### src/rtl/rfile_dump.sv
// rfile_dump: read-side scanner for the 32x32 register file.
//
// On a start pulse it walks read addresses FIRST..31 through one
// register-file read port. It snapshots each word in its own READ cycle and
// streams the word out over a valid/ready handshake. It never writes the
// register file.
//
// Ports:
//   clk_i        clock, all state updates on the rising edge
//   rst_i        synchronous active-high reset (abandons any dump in flight)
//   start_i      dump request, sampled only in IDLE
//   busy_o       high in READ, SEND and DONE
//   done_o       one-cycle pulse after the last word has handshaken
//   rf_addr_o    registered read address toward the register file
//   rf_data_i    combinational read data for rf_addr_o
//   out_valid_o  output word valid
//   out_ready_i  consumer accepts the word
//   out_data_o   captured register value
//   out_idx_o    register index of out_data_o
module rfile_dump #(
    parameter int ADDRW   = 5,
    parameter int DATAW   = 32,
    parameter int SKIP_X0 = 0
) (
    input  logic             clk_i,
    input  logic             rst_i,
    input  logic             start_i,
    output logic             busy_o,
    output logic             done_o,
    output logic [ADDRW-1:0] rf_addr_o,
    input  logic [DATAW-1:0] rf_data_i,
    output logic             out_valid_o,
    input  logic             out_ready_i,
    output logic [DATAW-1:0] out_data_o,
    output logic [ADDRW-1:0] out_idx_o
);

    typedef enum logic [1:0] {
        ST_IDLE = 2'd0,
        ST_READ = 2'd1,
        ST_SEND = 2'd2,
        ST_DONE = 2'd3
    } state_t;

    // x0 is skipped when SKIP_X0 is set; the all-ones index is terminal.
    localparam logic [ADDRW-1:0] FIRST_IDX = (SKIP_X0 != 0) ? ADDRW'(1'b1) : ADDRW'(1'b0);
    localparam logic [ADDRW-1:0] LAST_IDX  = {ADDRW{1'b1}};

    state_t             state_r;
    state_t             state_s;
    logic [ADDRW-1:0]   idx_r;
    logic [ADDRW-1:0]   idx_s;
    logic               busy_r;
    logic               busy_s;
    logic               done_r;
    logic               done_s;
    logic               valid_r;
    logic               valid_s;
    logic [DATAW-1:0]   data_r;
    logic [ADDRW-1:0]   oidx_r;
    logic               hs_s;

    assign hs_s        = valid_r & out_ready_i;
    assign busy_o      = busy_r;
    assign done_o      = done_r;
    assign out_valid_o = valid_r;
    assign out_data_o  = data_r;
    assign out_idx_o   = oidx_r;
    // idx_r is itself a register, so the read address is registered too.
    assign rf_addr_o   = idx_r;

    // State register plus registered flag outputs (decoded from next state).
    always_ff @(posedge clk_i) begin
        if (rst_i) begin
            state_r <= ST_IDLE;
            idx_r   <= ADDRW'(1'b0);
            busy_r  <= 1'b0;
            done_r  <= 1'b0;
            valid_r <= 1'b0;
        end else begin
            state_r <= state_s;
            idx_r   <= idx_s;
            busy_r  <= busy_s;
            done_r  <= done_s;
            valid_r <= valid_s;
        end
    end

    // Next-state and scan-index logic.
    always_comb begin
        state_s = state_r;
        idx_s   = idx_r;
        case (state_r)
            ST_IDLE: begin
                if (start_i) begin
                    state_s = ST_READ;
                    idx_s   = FIRST_IDX;
                end else begin
                    state_s = ST_IDLE;
                    idx_s   = idx_r;
                end
            end
            ST_READ: begin
                state_s = ST_SEND;
            end
            ST_SEND: begin
                if (hs_s) begin
                    if (idx_r == LAST_IDX) begin
                        // Terminal index: never wrap back to x0.
                        state_s = ST_DONE;
                        idx_s   = idx_r;
                    end else begin
                        state_s = ST_READ;
                        idx_s   = idx_r + ADDRW'(1'b1);
                    end
                end else begin
                    state_s = ST_SEND;
                    idx_s   = idx_r;
                end
            end
            ST_DONE: begin
                state_s = ST_IDLE;
            end
            default: begin
                state_s = ST_IDLE;
                idx_s   = ADDRW'(1'b0);
            end
        endcase
    end

    // Output decode of the next state; registered in the state register block.
    always_comb begin
        busy_s  = 1'b0;
        done_s  = 1'b0;
        valid_s = 1'b0;
        case (state_s)
            ST_IDLE: begin
                busy_s = 1'b0;
            end
            ST_READ: begin
                busy_s = 1'b1;
            end
            ST_SEND: begin
                busy_s  = 1'b1;
                valid_s = 1'b1;
            end
            ST_DONE: begin
                busy_s = 1'b1;
                done_s = 1'b1;
            end
            default: begin
                busy_s = 1'b0;
            end
        endcase
    end

    // Snapshot of the read port at the end of each READ cycle; held through SEND.
    always_ff @(posedge clk_i) begin
        if (rst_i) begin
            data_r <= DATAW'(1'b0);
            oidx_r <= ADDRW'(1'b0);
        end else if (state_r == ST_READ) begin
            data_r <= rf_data_i;
            oidx_r <= idx_r;
        end else begin
            data_r <= data_r;
            oidx_r <= oidx_r;
        end
    end

endmodule
### config.mk
export PLATFORM = ihp-sg13g2
export DESIGN_NAME = rfile_dump
export DESIGN_NICKNAME = d
export VERILOG_FILES = /design/src/rtl/rfile_dump.sv
export SDC_FILE = /design/constraint.sdc
export NUM_CORES = 1
export LEC_CHECK = 0
export ABC_AREA = 1
export ABC_CLOCK_PERIOD_IN_PS = 1100
export BUFFER_PORTS_ARGS = -buffer_cell sg13g2_buf_2
export CORE_AREA = 17 17 110 113
export CTS_CLUSTER_DIAMETER = 80
export DETAILED_ROUTE_END_ITERATION = 7
export DIE_AREA = 0 0 127 130
export PLACE_DENSITY = 0.72
export SETUP_SLACK_MARGIN = 0.05
export SKIP_LAST_GASP = 1
export SYNTH_ARGS = -nofsm -noshare
export SYNTH_HDL_FRONTEND = slang
export SYNTH_SLANG_ARGS = --single-unit
### constraint.sdc
create_clock -name clk_i -period 1.1 [get_ports clk_i]
set_clock_uncertainty 0.1 [all_clocks]
set_input_delay 0.055 -clock clk_i [delete_from_list [all_inputs] [get_ports clk_i]]
set_output_delay 0.055 -clock clk_i [all_outputs]
set_load 0.1 [all_outputs]
==> After elaboration in Yosys (flattened, before gate mapping) <==
Cells that the tools add are included.
{ "totals": {"regBits": 47, "inputBits": 36, "output_inout_bits": 45, "elab_cells": 35} }
{ "classes": {"add_sub_neg": 1, "n_eq_ne": 10, "n_mux": 11, "n_bitwise": 1, "n_reduce_logical": 5} }
{ "ops": {"columns": ["cell", "n"], "rows": [
  ["$mux W5", 3],
  ["$pmux W5 S2", 1],
  ["$eq A2 B2 Y1 const B", 4],
  ["$pmux W2 S4", 1],
  ["$ne A2 B2 Y1 const B", 3],
  ["$add A5 B1 Y5 const B", 1],
  ["$eq A5 B5 Y1 const B", 1],
  ["$eq A2 B1 Y1 const B", 2],
  ["$logic_not A2 Y1", 2],
  ["$mux W2", 2],
  ["$reduce_and A4 Y1", 1],
  ["$mux W1", 3],
  ["$reduce_or A3 Y1", 1],
  ["$pmux W1 S2", 1],
  ["$reduce_bool A2 Y1", 1],
  ["$and A1 B1 Y1", 1]
]} }

==> Depth between registers and ports, before layout <==
Gate-level depths: netlist of the first run.
{ "logic_depth": {"word_depth": 7, "ltp_mapped": 8, "mapped_depth_nobuf": 8} }

==> Worst setup path before layout of the first run <==
OpenSTA, ideal clock, no wires.
{ "synth_timing": {"path_type": "register -> register", "start": "register idx_r[1], in the netlist rf_addr_o[1]", "end": "register idx_r[0], in the netlist rf_addr_o[0]", "setup_ps": 116, "arrival_time_ps": 1068, "required_time_ps": 884, "path_slack_ps": -184, "stages_incl_launch_ff": 8, "path_buffers": 0, "period_less_slack_ps": 1284, "cell_sequence": "dfrbpq_1 > nand2_2 > nor2b_2 > nand3_1 > nand2_2 > nand2_1 > nand2_1 > and2_1"} }
{ "synth_between": {"elab_chain_cells": 3} }
{ "synth_lines": {"columns": ["element", "line_no", "rtl"], "rows": [
  ["start, declared", "51", "logic [ADDRW-1:0] idx_r;"],
  ["start signal, assigned", "76", "idx_r <= ADDRW'(1'b0);"],
  ["start signal, assigned", "82", "idx_r <= idx_s;"],
  ["$eq A5 B5 Y1", "108", "if (idx_r == LAST_IDX) begin"],
  ["$ne A2 B2 Y1 (no source line)", null, null],
  ["$reduce_and A4 Y1 (no source line)", null, null]
]} }
Every way passes these cells.
A chain may end at the register's enable or synchronous reset.

==> Worst setup path after layout of the first run <==
{ "layout_timing": {"start": "register idx_r[0], in the netlist rf_addr_o[0]", "end": "register valid_r, in the netlist out_valid_o"} }
{ "layout_between": {"elab_chain_cells": 6} }
{ "layout_lines": {"columns": ["element", "line_no", "rtl"], "rows": [
  ["$eq A5 B5 Y1", "108", null],
  ["$mux W2", "108", null],
  ["$mux W2", "107", "if (hs_s) begin"],
  ["$pmux W2 S4", "93", "case (state_r)"],
  ["$eq A2 B2 Y1", "136", "case (state_s)"],
  ["$mux W1", "136", null],
  ["end signal, assigned", "85", "valid_r <= valid_s;"],
  ["end, declared", "57", "logic valid_r;"]
]} }
Every way passes these cells.

==> results of run 1 <==
state kept, by name (all words and copies together), names as in the netlist:
name / flops
rf_addr_o: 5
done_o: 1
busy_o: 1
out_idx_o: 5
state_r: 2
out_valid_o: 1
out_data_o: 32
kinds of logic (layout without fill, tap and decap cells):
family / count (synthesis) / after routing
other cells: 1 / 47
flops: 47 / 47
buf+inv: 60 / 205
simple gates: 35 / 35
compound gates: 80 / 80
cells in the mapped netlist:
cell type | count | share of area [%]
a21oi_1 | 42 | 10
and2_1 | 1 | 0.24
buf_1 | 4 | 0.78
buf_2 | 7 | 1.7
buf_4 | 2 | 0.78
dfrbpq_1 | 47 | 62
inv_1 | 44 | 6.4
inv_2 | 2 | 0.39
inv_4 | 1 | 0.29
nand2_1 | 7 | 1.4
nand2_2 | 3 | 0.88
nand2b_1 | 1 | 0.24
nand3_1 | 8 | 1.9
nor2_1 | 6 | 1.2
nor2_2 | 3 | 0.88
nor2b_2 | 1 | 0.34
nor3_1 | 5 | 1.2
o21ai_1 | 38 | 9.2
tiehi | 1 | 0.19
cell type report:
type / instances / area, sq um
clock inverters: 1 / 5.443
fillers: 426 / 2709
inverters: 47 / 266.7
repair buffers: 143 / 1553
tie cells: 47 / 341.1
multi-input cells: 115 / 1049
flip-flops and latches: 47 / 2313
clock buffers: 14 / 166.9
worst min path at each step:
stage | start | endpoint | slack (ps)
2_1_floorplan | rst_i | rf_addr_o[1]$_SDFFE_PP0P_ | 8
3_3_place_gp | rf_data_i[3] | out_data_o[3]$_SDFFE_PP0P_ | 120
3_5_place_dp | rf_data_i[22] | out_data_o[22]$_SDFFE_PP0P_ | 120
4_1_cts | out_ready_i | rf_addr_o[4]$_SDFFE_PP0P_ | 50
5_1_grt | start_i | rf_addr_o[4]$_SDFFE_PP0P_ | 70
6_report | out_ready_i | rf_addr_o[4]$_SDFFE_PP0P_ | 50
per-stage QoR:
step                      instance area (sq um)  std cells  utilization, %
after detailed placement                   4903        359           58.33
after floorplan                            4079        269               -
after CTS                                  5630        408           66.99
final                                      5695        414           67.77
after global routing                       5695        414           67.77
after global placement                     4903        359           58.33
routing by layer:
layer / share of wire (%) / global-route usage (%) / routed length [microns] / vias up
Metal3: 40 / 9.803 / 3287 / 41
Metal1: - / - / - / 1081
Metal2: 58 / 18.56 / 4777 / 851
Metal5: 0 / 0 / 0 / -
Metal4: 2.1 / 0 / 176 / 0
where the power goes:
| part | switching [W] | total, W | internal [W] |
|---|---|---|---|
| registers | 0.0000397 | 0.00249 | 0.00245 |
| clock network | 0.000370 | 0.000725 | 0.000354 |
| logic | 0.000556 | 0.000785 | 0.000229 |
tightest hold or removal path, stage by stage:
cell and delay (ps):
buf_2 60, nand2_1 70, nor2_2 60, a21oi_1 70, nor3_1 30
repair_timing:
item | in CTS | in global routing
gates resized for setup | 0 | 8
setup buffers | 0 | 6
endpoints found under the hold margin | 38 | 0
setup endpoints to repair | 0 | 23
hold buffers | 34 | 0
==> flow_summary.ini, run 1 <==
[sta]
finalHoldViolCount = 0
drv_fanout = 0
period_share_pct = 91.76
final_max_slew_viol_count = 0
period_needed_ps = 1009
fmax_mhz = 990.8
relSlewSlack_pct = 90.97
setup_viol = 0
timing.hold.ws_ps = 51.69
grt_setup_unrepaired = yes
worst_pin_slew_ps = 226.5
setup-tns-final_ps = 0
layout_setup_ws_ps = 90.67

[logic_synthesis]
synth_comb_area_leader = compound AO/OA/AOI/OAI gates
yosys.area_share.simple_pct = 8.268
synth-seq-area-share_pct = 61.72
synth_cell_type_count = 19
synth-compound-area-share_pct = 19.46
synthesis.area_sq_um = 3730
yosys-mux-area-fraction_pct = 0
yosys_register_bits = 47
synth_area_per_cell_sq_um = 16.73
synthCells = 223
synthXorXnorAreaFrac_pct = 0
yosysWarnings = 1

[worst_hold_path]
whs_path_depth = 5
hp-class = primary input to flop

[worst_setup_path]
worstSetupPathDepth = 8
cp_data_required_time_ps = 1110
cpMaxStageDelayCell = dfrbpq_2
endpoint = out_valid_o$_SDFF_PP0_
cp.arrival_ps = 1020
worstSetupPathType = flop to flop
cp_top_family = simple AND/OR/NAND/NOR gates
critPathCaptureType = flop
start_kind = flop
worst_path_largest_cell_delay_ps = 210
r2r-start = rf_addr_o[0]$_SDFFE_PP0P_
crit_chain = nand2_2 -> nor2b_2 -> nand3_1 -> nand2_1 -> nand2_1 -> nand2_2 -> nand2_2 -> nor2_1
crit_buf_inv = 0
path_common_cell = nand2_2
timing.rr.end = out_valid_o$_SDFF_PP0_
critPathMaxFanout = 5
r2r_setup_slack_ps = 90
crit_path_start = rf_addr_o[0]$_SDFFE_PP0P_
worstRegToRegCells = 8

[floorplanning]
die_y_microns = 130
std_cell_rows = 24
num_io_pins = 81
die-area_sq_um = 16510
start_util_pct = 44.39
core_sq_um = 8404
tap_cells = 0
die_w_microns = 127

[cells_and_area]
final_common_cell = buf_2
drive_above_1_share_pct = 29.47
nets = 446
area_delta_synth_final_pct = 52.68
final_cell_mix = buf_2, tiehi, inv_1
n_antenna_cell = 0

[pwr]
leakagePower_nw = 206.5
peakVddDrop_uv = 6193
power_w = 0.004003
power.density_nw_per_um2 = 702.8

[clock_network]
ctsLongestPathBuffers = 2
worstSkewPairLatency_ps = 230
cts_htree_levels = 3
root_buffer = buf_4
cts_tree = done
cts_sinks = 47
clk_pin_slew_ps = 50
cts_buffers = 9

[grt]
grt_first_pass_wirelength_microns = 12550
grt_pass1_vias = 1987
overflow = 0
grt_max_degree = 9
track_usage_pct = 6.870
antenna_found_initial = 0

[placement]
portBuffers = 80
dp_worst_setup_slack_ps = 97.20
gp_congestion = 0.5248
hpwl_microns = 5962

[drt]
wirelength_microns = 8242
viasPerCell = 4.766
antenna_left = 0
first_iter_violations = 139
drc_errors = 0
vias = 1973
routedWlPerCell_microns = 19.91
drt_first_pass_iters = 4

[run_status]
status = completed

[run]
cap_violations = 0
(Power assumes the default switching activity.)
==> run 2: changes to the inputs <==
--- a/config.mk
+++ b/config.mk
@@ -14,5 +14,4 @@
 export DIE_AREA = 0 0 127 130
 export PLACE_DENSITY = 0.72
-export SETUP_SLACK_MARGIN = 0.05
 export SKIP_LAST_GASP = 1
 export SYNTH_ARGS = -nofsm -noshare
==> constraint.sdc (replaced) <==
create_clock -name clk_i -period 1.1 [get_ports clk_i]
set_clock_uncertainty 0.1 [all_clocks]
set_input_delay 0.275 -clock clk_i [delete_from_list [all_inputs] [get_ports clk_i]]
set_output_delay 0.275 -clock clk_i [all_outputs]
set_load 0.1 [all_outputs]
==> run 2 against run 1 <==
Net effect:
- routed wire length decreased by 7.9%
- global-route usage decreased by 0.47 points
- flip-flop and latch count unchanged
- total power decreased by 1.7%
- combinational power decreased by 9.4%
- critical endpoint is now rf_addr_o[0]
- setup slack got worse by 37 ps
- sequential share of layout area increased by 4.3 points
- utilization decreased by 6.5 points
- die area unchanged
- via count decreased by 5.6%
==> flow_summary.ini, run 2 (synthesized netlist as in run 1, its figures left out) <==
[run_status]
status = completed

[grt]
antenna_found_initial = 0
grt_max_degree = 9
overflow = 0
track_usage_pct = 6.398
grt_pass1_vias = 1850
grt_first_pass_wirelength_microns = 11610

[clock_network]
ctsLongestPathBuffers = 2
cts_htree_levels = 3
root_buffer = buf_4
worstSkewPairLatency_ps = 230
clk_pin_slew_ps = 50
cts_sinks = 47
cts_tree = done
cts_buffers = 9

[worst_setup_path]
r2r-start = rf_addr_o[0]$_SDFFE_PP0P_
cpMaxStageDelayCell = buf_2
r2r_setup_slack_ps = 70
worstSetupPathDepth = 1
critPathMaxFanout = 5
worst_path_largest_cell_delay_ps = 230
cp_top_family = buffers and inverters
worstSetupPathType = flop to output port
start_kind = flop
crit_path_start = rf_addr_o[0]$_SDFFE_PP0P_
crit_buf_inv = 1
cp.arrival_ps = 670
timing.rr.end = rf_addr_o[0]$_SDFFE_PP0P_
critPathCaptureType = output port
crit_chain = buf_2
endpoint = rf_addr_o[0]
worstRegToRegCells = 7
cp_data_required_time_ps = 720

[drt]
drt_first_pass_iters = 4
drc_errors = 0
antenna_left = 0
first_iter_violations = 76
routedWlPerCell_microns = 19.97
wirelength_microns = 7590
viasPerCell = 4.903
vias = 1863

[pwr]
peakVddDrop_uv = 5347
leakagePower_nw = 225.4
power.density_nw_per_um2 = 763.9

[placement]
gp_congestion = 0.5120
dp_worst_setup_slack_ps = 6.776
placed_cells = 362
portBuffers = 80
hpwl_microns = 6024

[floorplanning]
tap_cells = 0
start_util_pct = 44.39
die_w_microns = 127
die-area_sq_um = 16510
core_sq_um = 8404
die_y_microns = 130
std_cell_rows = 24
num_io_pins = 81

[cells_and_area]
drive_above_1_share_pct = 31.05
fin_cells = 380
final_cell_mix = buf_2, tiehi, inv_1
largest_reg_flops = 32
area_delta_synth_final_pct = 38.08
n_antenna_cell = 0
final_common_cell = buf_2
nets = 412
fin_util_pct = 61.29
fillers = 477

[worst_hold_path]
hp-class = primary input to flop

[sta]
drv_fanout = 0
relSlewSlack_pct = 91.13
period_share_pct = 95.11
setup_viol = 0
fmax_mhz = 955.8
finalHoldViolCount = 0
layout_setup_ws_ps = 53.75
worst_pin_slew_ps = 222.4
final_max_slew_viol_count = 0
period_needed_ps = 1046
grt_setup_unrepaired = yes

[run]
cap_violations = 0
run 2: changes by cell type in the layout (fill, tap and decap cells not counted), sizes merged:
cell | before | now
dlygate4sd3 | 34 | 0
run 2: cell type report:
type	instances	area, sq um	area share, %
Tie cell	47	341.1	6.622
Timing Repair Buffer	109	1022	19.83
Multi-Input combinational cell	115	1038	20.15
Sequential cell	47	2313	44.91
Clock inverter	1	5.443	0.1057
Inverter	47	264.9	5.143
Clock buffer	14	166.9	3.241
run 2: repair_timing:
action                     in CTS  in global routing
hold buffers                    0                  0
setup endpoints to repair       0                 15
gates resized for setup         0                  5
setup buffers                   0                  3
run 2: power breakdown:
part	total (W)	switching [W]	internal, W
logic	0.000711	0.000543	0.000168
registers	0.00249	0.0000394	0.00245
clock network	0.000732	0.000378	0.000355
total	0.00393	0.000960	0.00298
run 2: routing by layer:
metal	global-route usage [%]	wire length (microns)	vias to the layer above
Metal2	17.04	4389	809
Metal3	9.323	3052	36
Metal1	-	-	1016
Metal4	0	125	2
Metal5	0	24	-
run 2: worst min-delay path by stage:
| stage | startpoint | endpoint | slack (ps) | depth (start not counted) |
|---|---|---|---|---|
| floorplan | rst_i | rf_addr_o[1]$_SDFFE_PP0P_ | 230 | 1 |
| global placement | out_data_o[3]$_SDFFE_PP0P_ | out_data_o[3]$_SDFFE_PP0P_ | 220 | 2 |
| detailed placement | out_data_o[28]$_SDFFE_PP0P_ | out_data_o[28]$_SDFFE_PP0P_ | 220 | 2 |
| CTS | rf_data_i[15] | out_data_o[15]$_SDFFE_PP0P_ | 90 | 3 |
| global route | rf_data_i[3] | out_data_o[3]$_SDFFE_PP0P_ | 80 | 3 |
| finish | rf_data_i[17] | out_data_o[17]$_SDFFE_PP0P_ | 100 | 3 |
run 2: through the flow:
step	power, W	hold slack (ps)	instance area, sq um	TNS [ps]
floorplan	0.003034	227.7	4075	0
global placement	0.003216	217.4	4944	0
detailed placement	0.003228	219.1	4944	0
CTS	0.003961	94.01	5117	0
global route	0.004084	81.39	5151	-10.83
finish	0.003935	104.7	5151	0
==> run 3: changes to the inputs <==
Settings changed: BUFFER_PORTS_ARGS -buffer_cell sg13g2_buf_2 to -buffer_cell sg13g2_buf_4.
==> run 3 against run 2 <==
Net effect:
- combinational power increased by 10%
- worst hold slack better by 2.7 ps
- sequential share of layout area shrank 3.2 points
- routed wire length decreased by 3.8%
- setup slack better by 41 ps
- clock-buffer cell count did not move
- largest power group unchanged
- critical path type is now flop to flop
- total power grew 1.5%
- register-to-register slack improved by 20 ps
- utilization increased by 4.8 points
==> flow_summary.ini, run 3 (synthesized netlist as in run 1, its figures left out) <==
[sta]
fmax_mhz = 994.6
setup-tns-final_ps = 0
relSlewSlack_pct = 90.96
finalHoldViolCount = 0
final_max_slew_viol_count = 0
setup_viol = 0
drv_fanout = 0
layout_setup_ws_ps = 94.61
grt_setup_unrepaired = yes
period_needed_ps = 1005
worst_pin_slew_ps = 226.8
period_share_pct = 91.40

[floorplanning]
std_cell_rows = 24
core_sq_um = 8404
start_util_pct = 44.39
num_io_pins = 81
die-area_sq_um = 16510
die_y_microns = 130
die_w_microns = 127
tap_cells = 0

[clock_network]
cts_sinks = 47
cts_tree = done
cts_buffers = 9
ctsLongestPathBuffers = 2
root_buffer = buf_4
clk_pin_slew_ps = 50
worstSkewPairLatency_ps = 220
cts_htree_levels = 3
cts_hold_buf = 0

[cells_and_area]
largest_reg_flops = 32
fin_area_sq_um = 5556
area_delta_synth_final_pct = 48.93
nets = 408
drive_above_1_share_pct = 32.18
n_antenna_cell = 0
final_cell_mix = buf_4, tiehi, inv_1
final_common_cell = buf_4

[placement]
hpwl_microns = 6038
dp_worst_setup_slack_ps = 20.01
dpl-instance-area_sq_um = 5369
portBuffers = 80
gp_congestion = 0.5117

[drt]
wl_metal2_microns = 4054
antenna_left = 0
vias = 1778
wl_metal3_microns = 3122
drt_first_pass_iters = 4
wirelength_microns = 7300
routedWlPerCell_microns = 19.41
wl_metal4_microns = 120
viasPerCell = 4.729
drc_errors = 0
first_iter_violations = 90

[worst_setup_path]
critPathMaxFanout = 8
start_kind = flop
critPathCaptureType = flop
cp.arrival_ps = 1000
worstSetupPathType = flop to flop
cp_data_required_time_ps = 1100

[grt]
grt_pass1_vias = 1834
grt_max_degree = 9
overflow = 0
track_usage_pct = 6.178
antenna_found_initial = 0
grt_first_pass_wirelength_microns = 11270

[run]
cap_violations = 0

[pwr]
leakagePower_nw = 217.8
power.density_nw_per_um2 = 719.0
peakVddDrop_uv = 15210

[worst_hold_path]
hp-class = primary input to flop

[run_status]
status = completed
-- run 3: changes by cell type in the layout (fill, tap and decap cells not counted), sizes merged --
| cell | change |
|---|---|
| buf | -4 |
-- run 3: worst paths after layout --
kind | start | to | slack, ps | cells after the start
max reg2reg | state_r[0]$_SDFF_PP0_ | out_data_o[10]$_SDFFE_PP0P_ | 90 | 6
min | rf_data_i[16] | out_data_o[16]$_SDFFE_PP0P_ | 110 | 3
min reg2reg | rf_addr_o[4]$_SDFFE_PP0P_ | rf_addr_o[4]$_SDFFE_PP0P_ | 230 | 2
max | state_r[0]$_SDFF_PP0_ | out_data_o[10]$_SDFFE_PP0P_ | 90 | 6
-- run 3: through the flow --
step	total power, W	hold slack, ps	instances	utilization, %
final	0.003994	107.4	376	66.11
after global routing	0.004131	85.78	376	66.11
after CTS	0.004027	94.05	375	65.93
after detailed placement	0.003308	220.6	360	63.88
after global placement	0.003298	219.4	360	63.88
after floorplan	0.003034	227.7	269	-
-- run 3: power by group --
part / switching [W] / total (W) / internal [W]
clock network: 0.000361 / 0.000716 / 0.000354
logic: 0.000539 / 0.000783 / 0.000244
registers: 0.0000423 / 0.00250 / 0.00245
-- run 3: repair_timing --
action | in CTS | in global routing
setup buffers | 0 | 1
gates resized for setup | 0 | 4
endpoints found under the setup margin | 0 | 6
-- run 3: layout make-up --
| class | instances | area (sq um) |
|---|---|---|
| fillers | 430 | 2849 |
| flip-flops and latches | 47 | 2315 |
| repair buffers | 105 | 1428 |
| multi-input cells | 115 | 1034 |
| tie cells | 47 | 341.1 |
| inverters | 47 | 264.9 |
| clock buffers | 14 | 166.9 |
| clock inverters | 1 | 5.443 |
-- run 3: critical path, cell delays in order (launching register included) --
cell      delay [ps]
dfrbpq_1         210
inv_1             60
nor2_2           120
buf_8            120
buf_2            110
o21ai_1           80
a21oi_1           80
-- run 3: routing by layer --
metal	part of all wire, %	vias to the layer above	global-route usage (%)
Metal1	-	1008	-
Metal2	56	745	15.64
Metal3	43	23	9.651
Metal4	1.6	2	0
Metal5	0.027	-	0
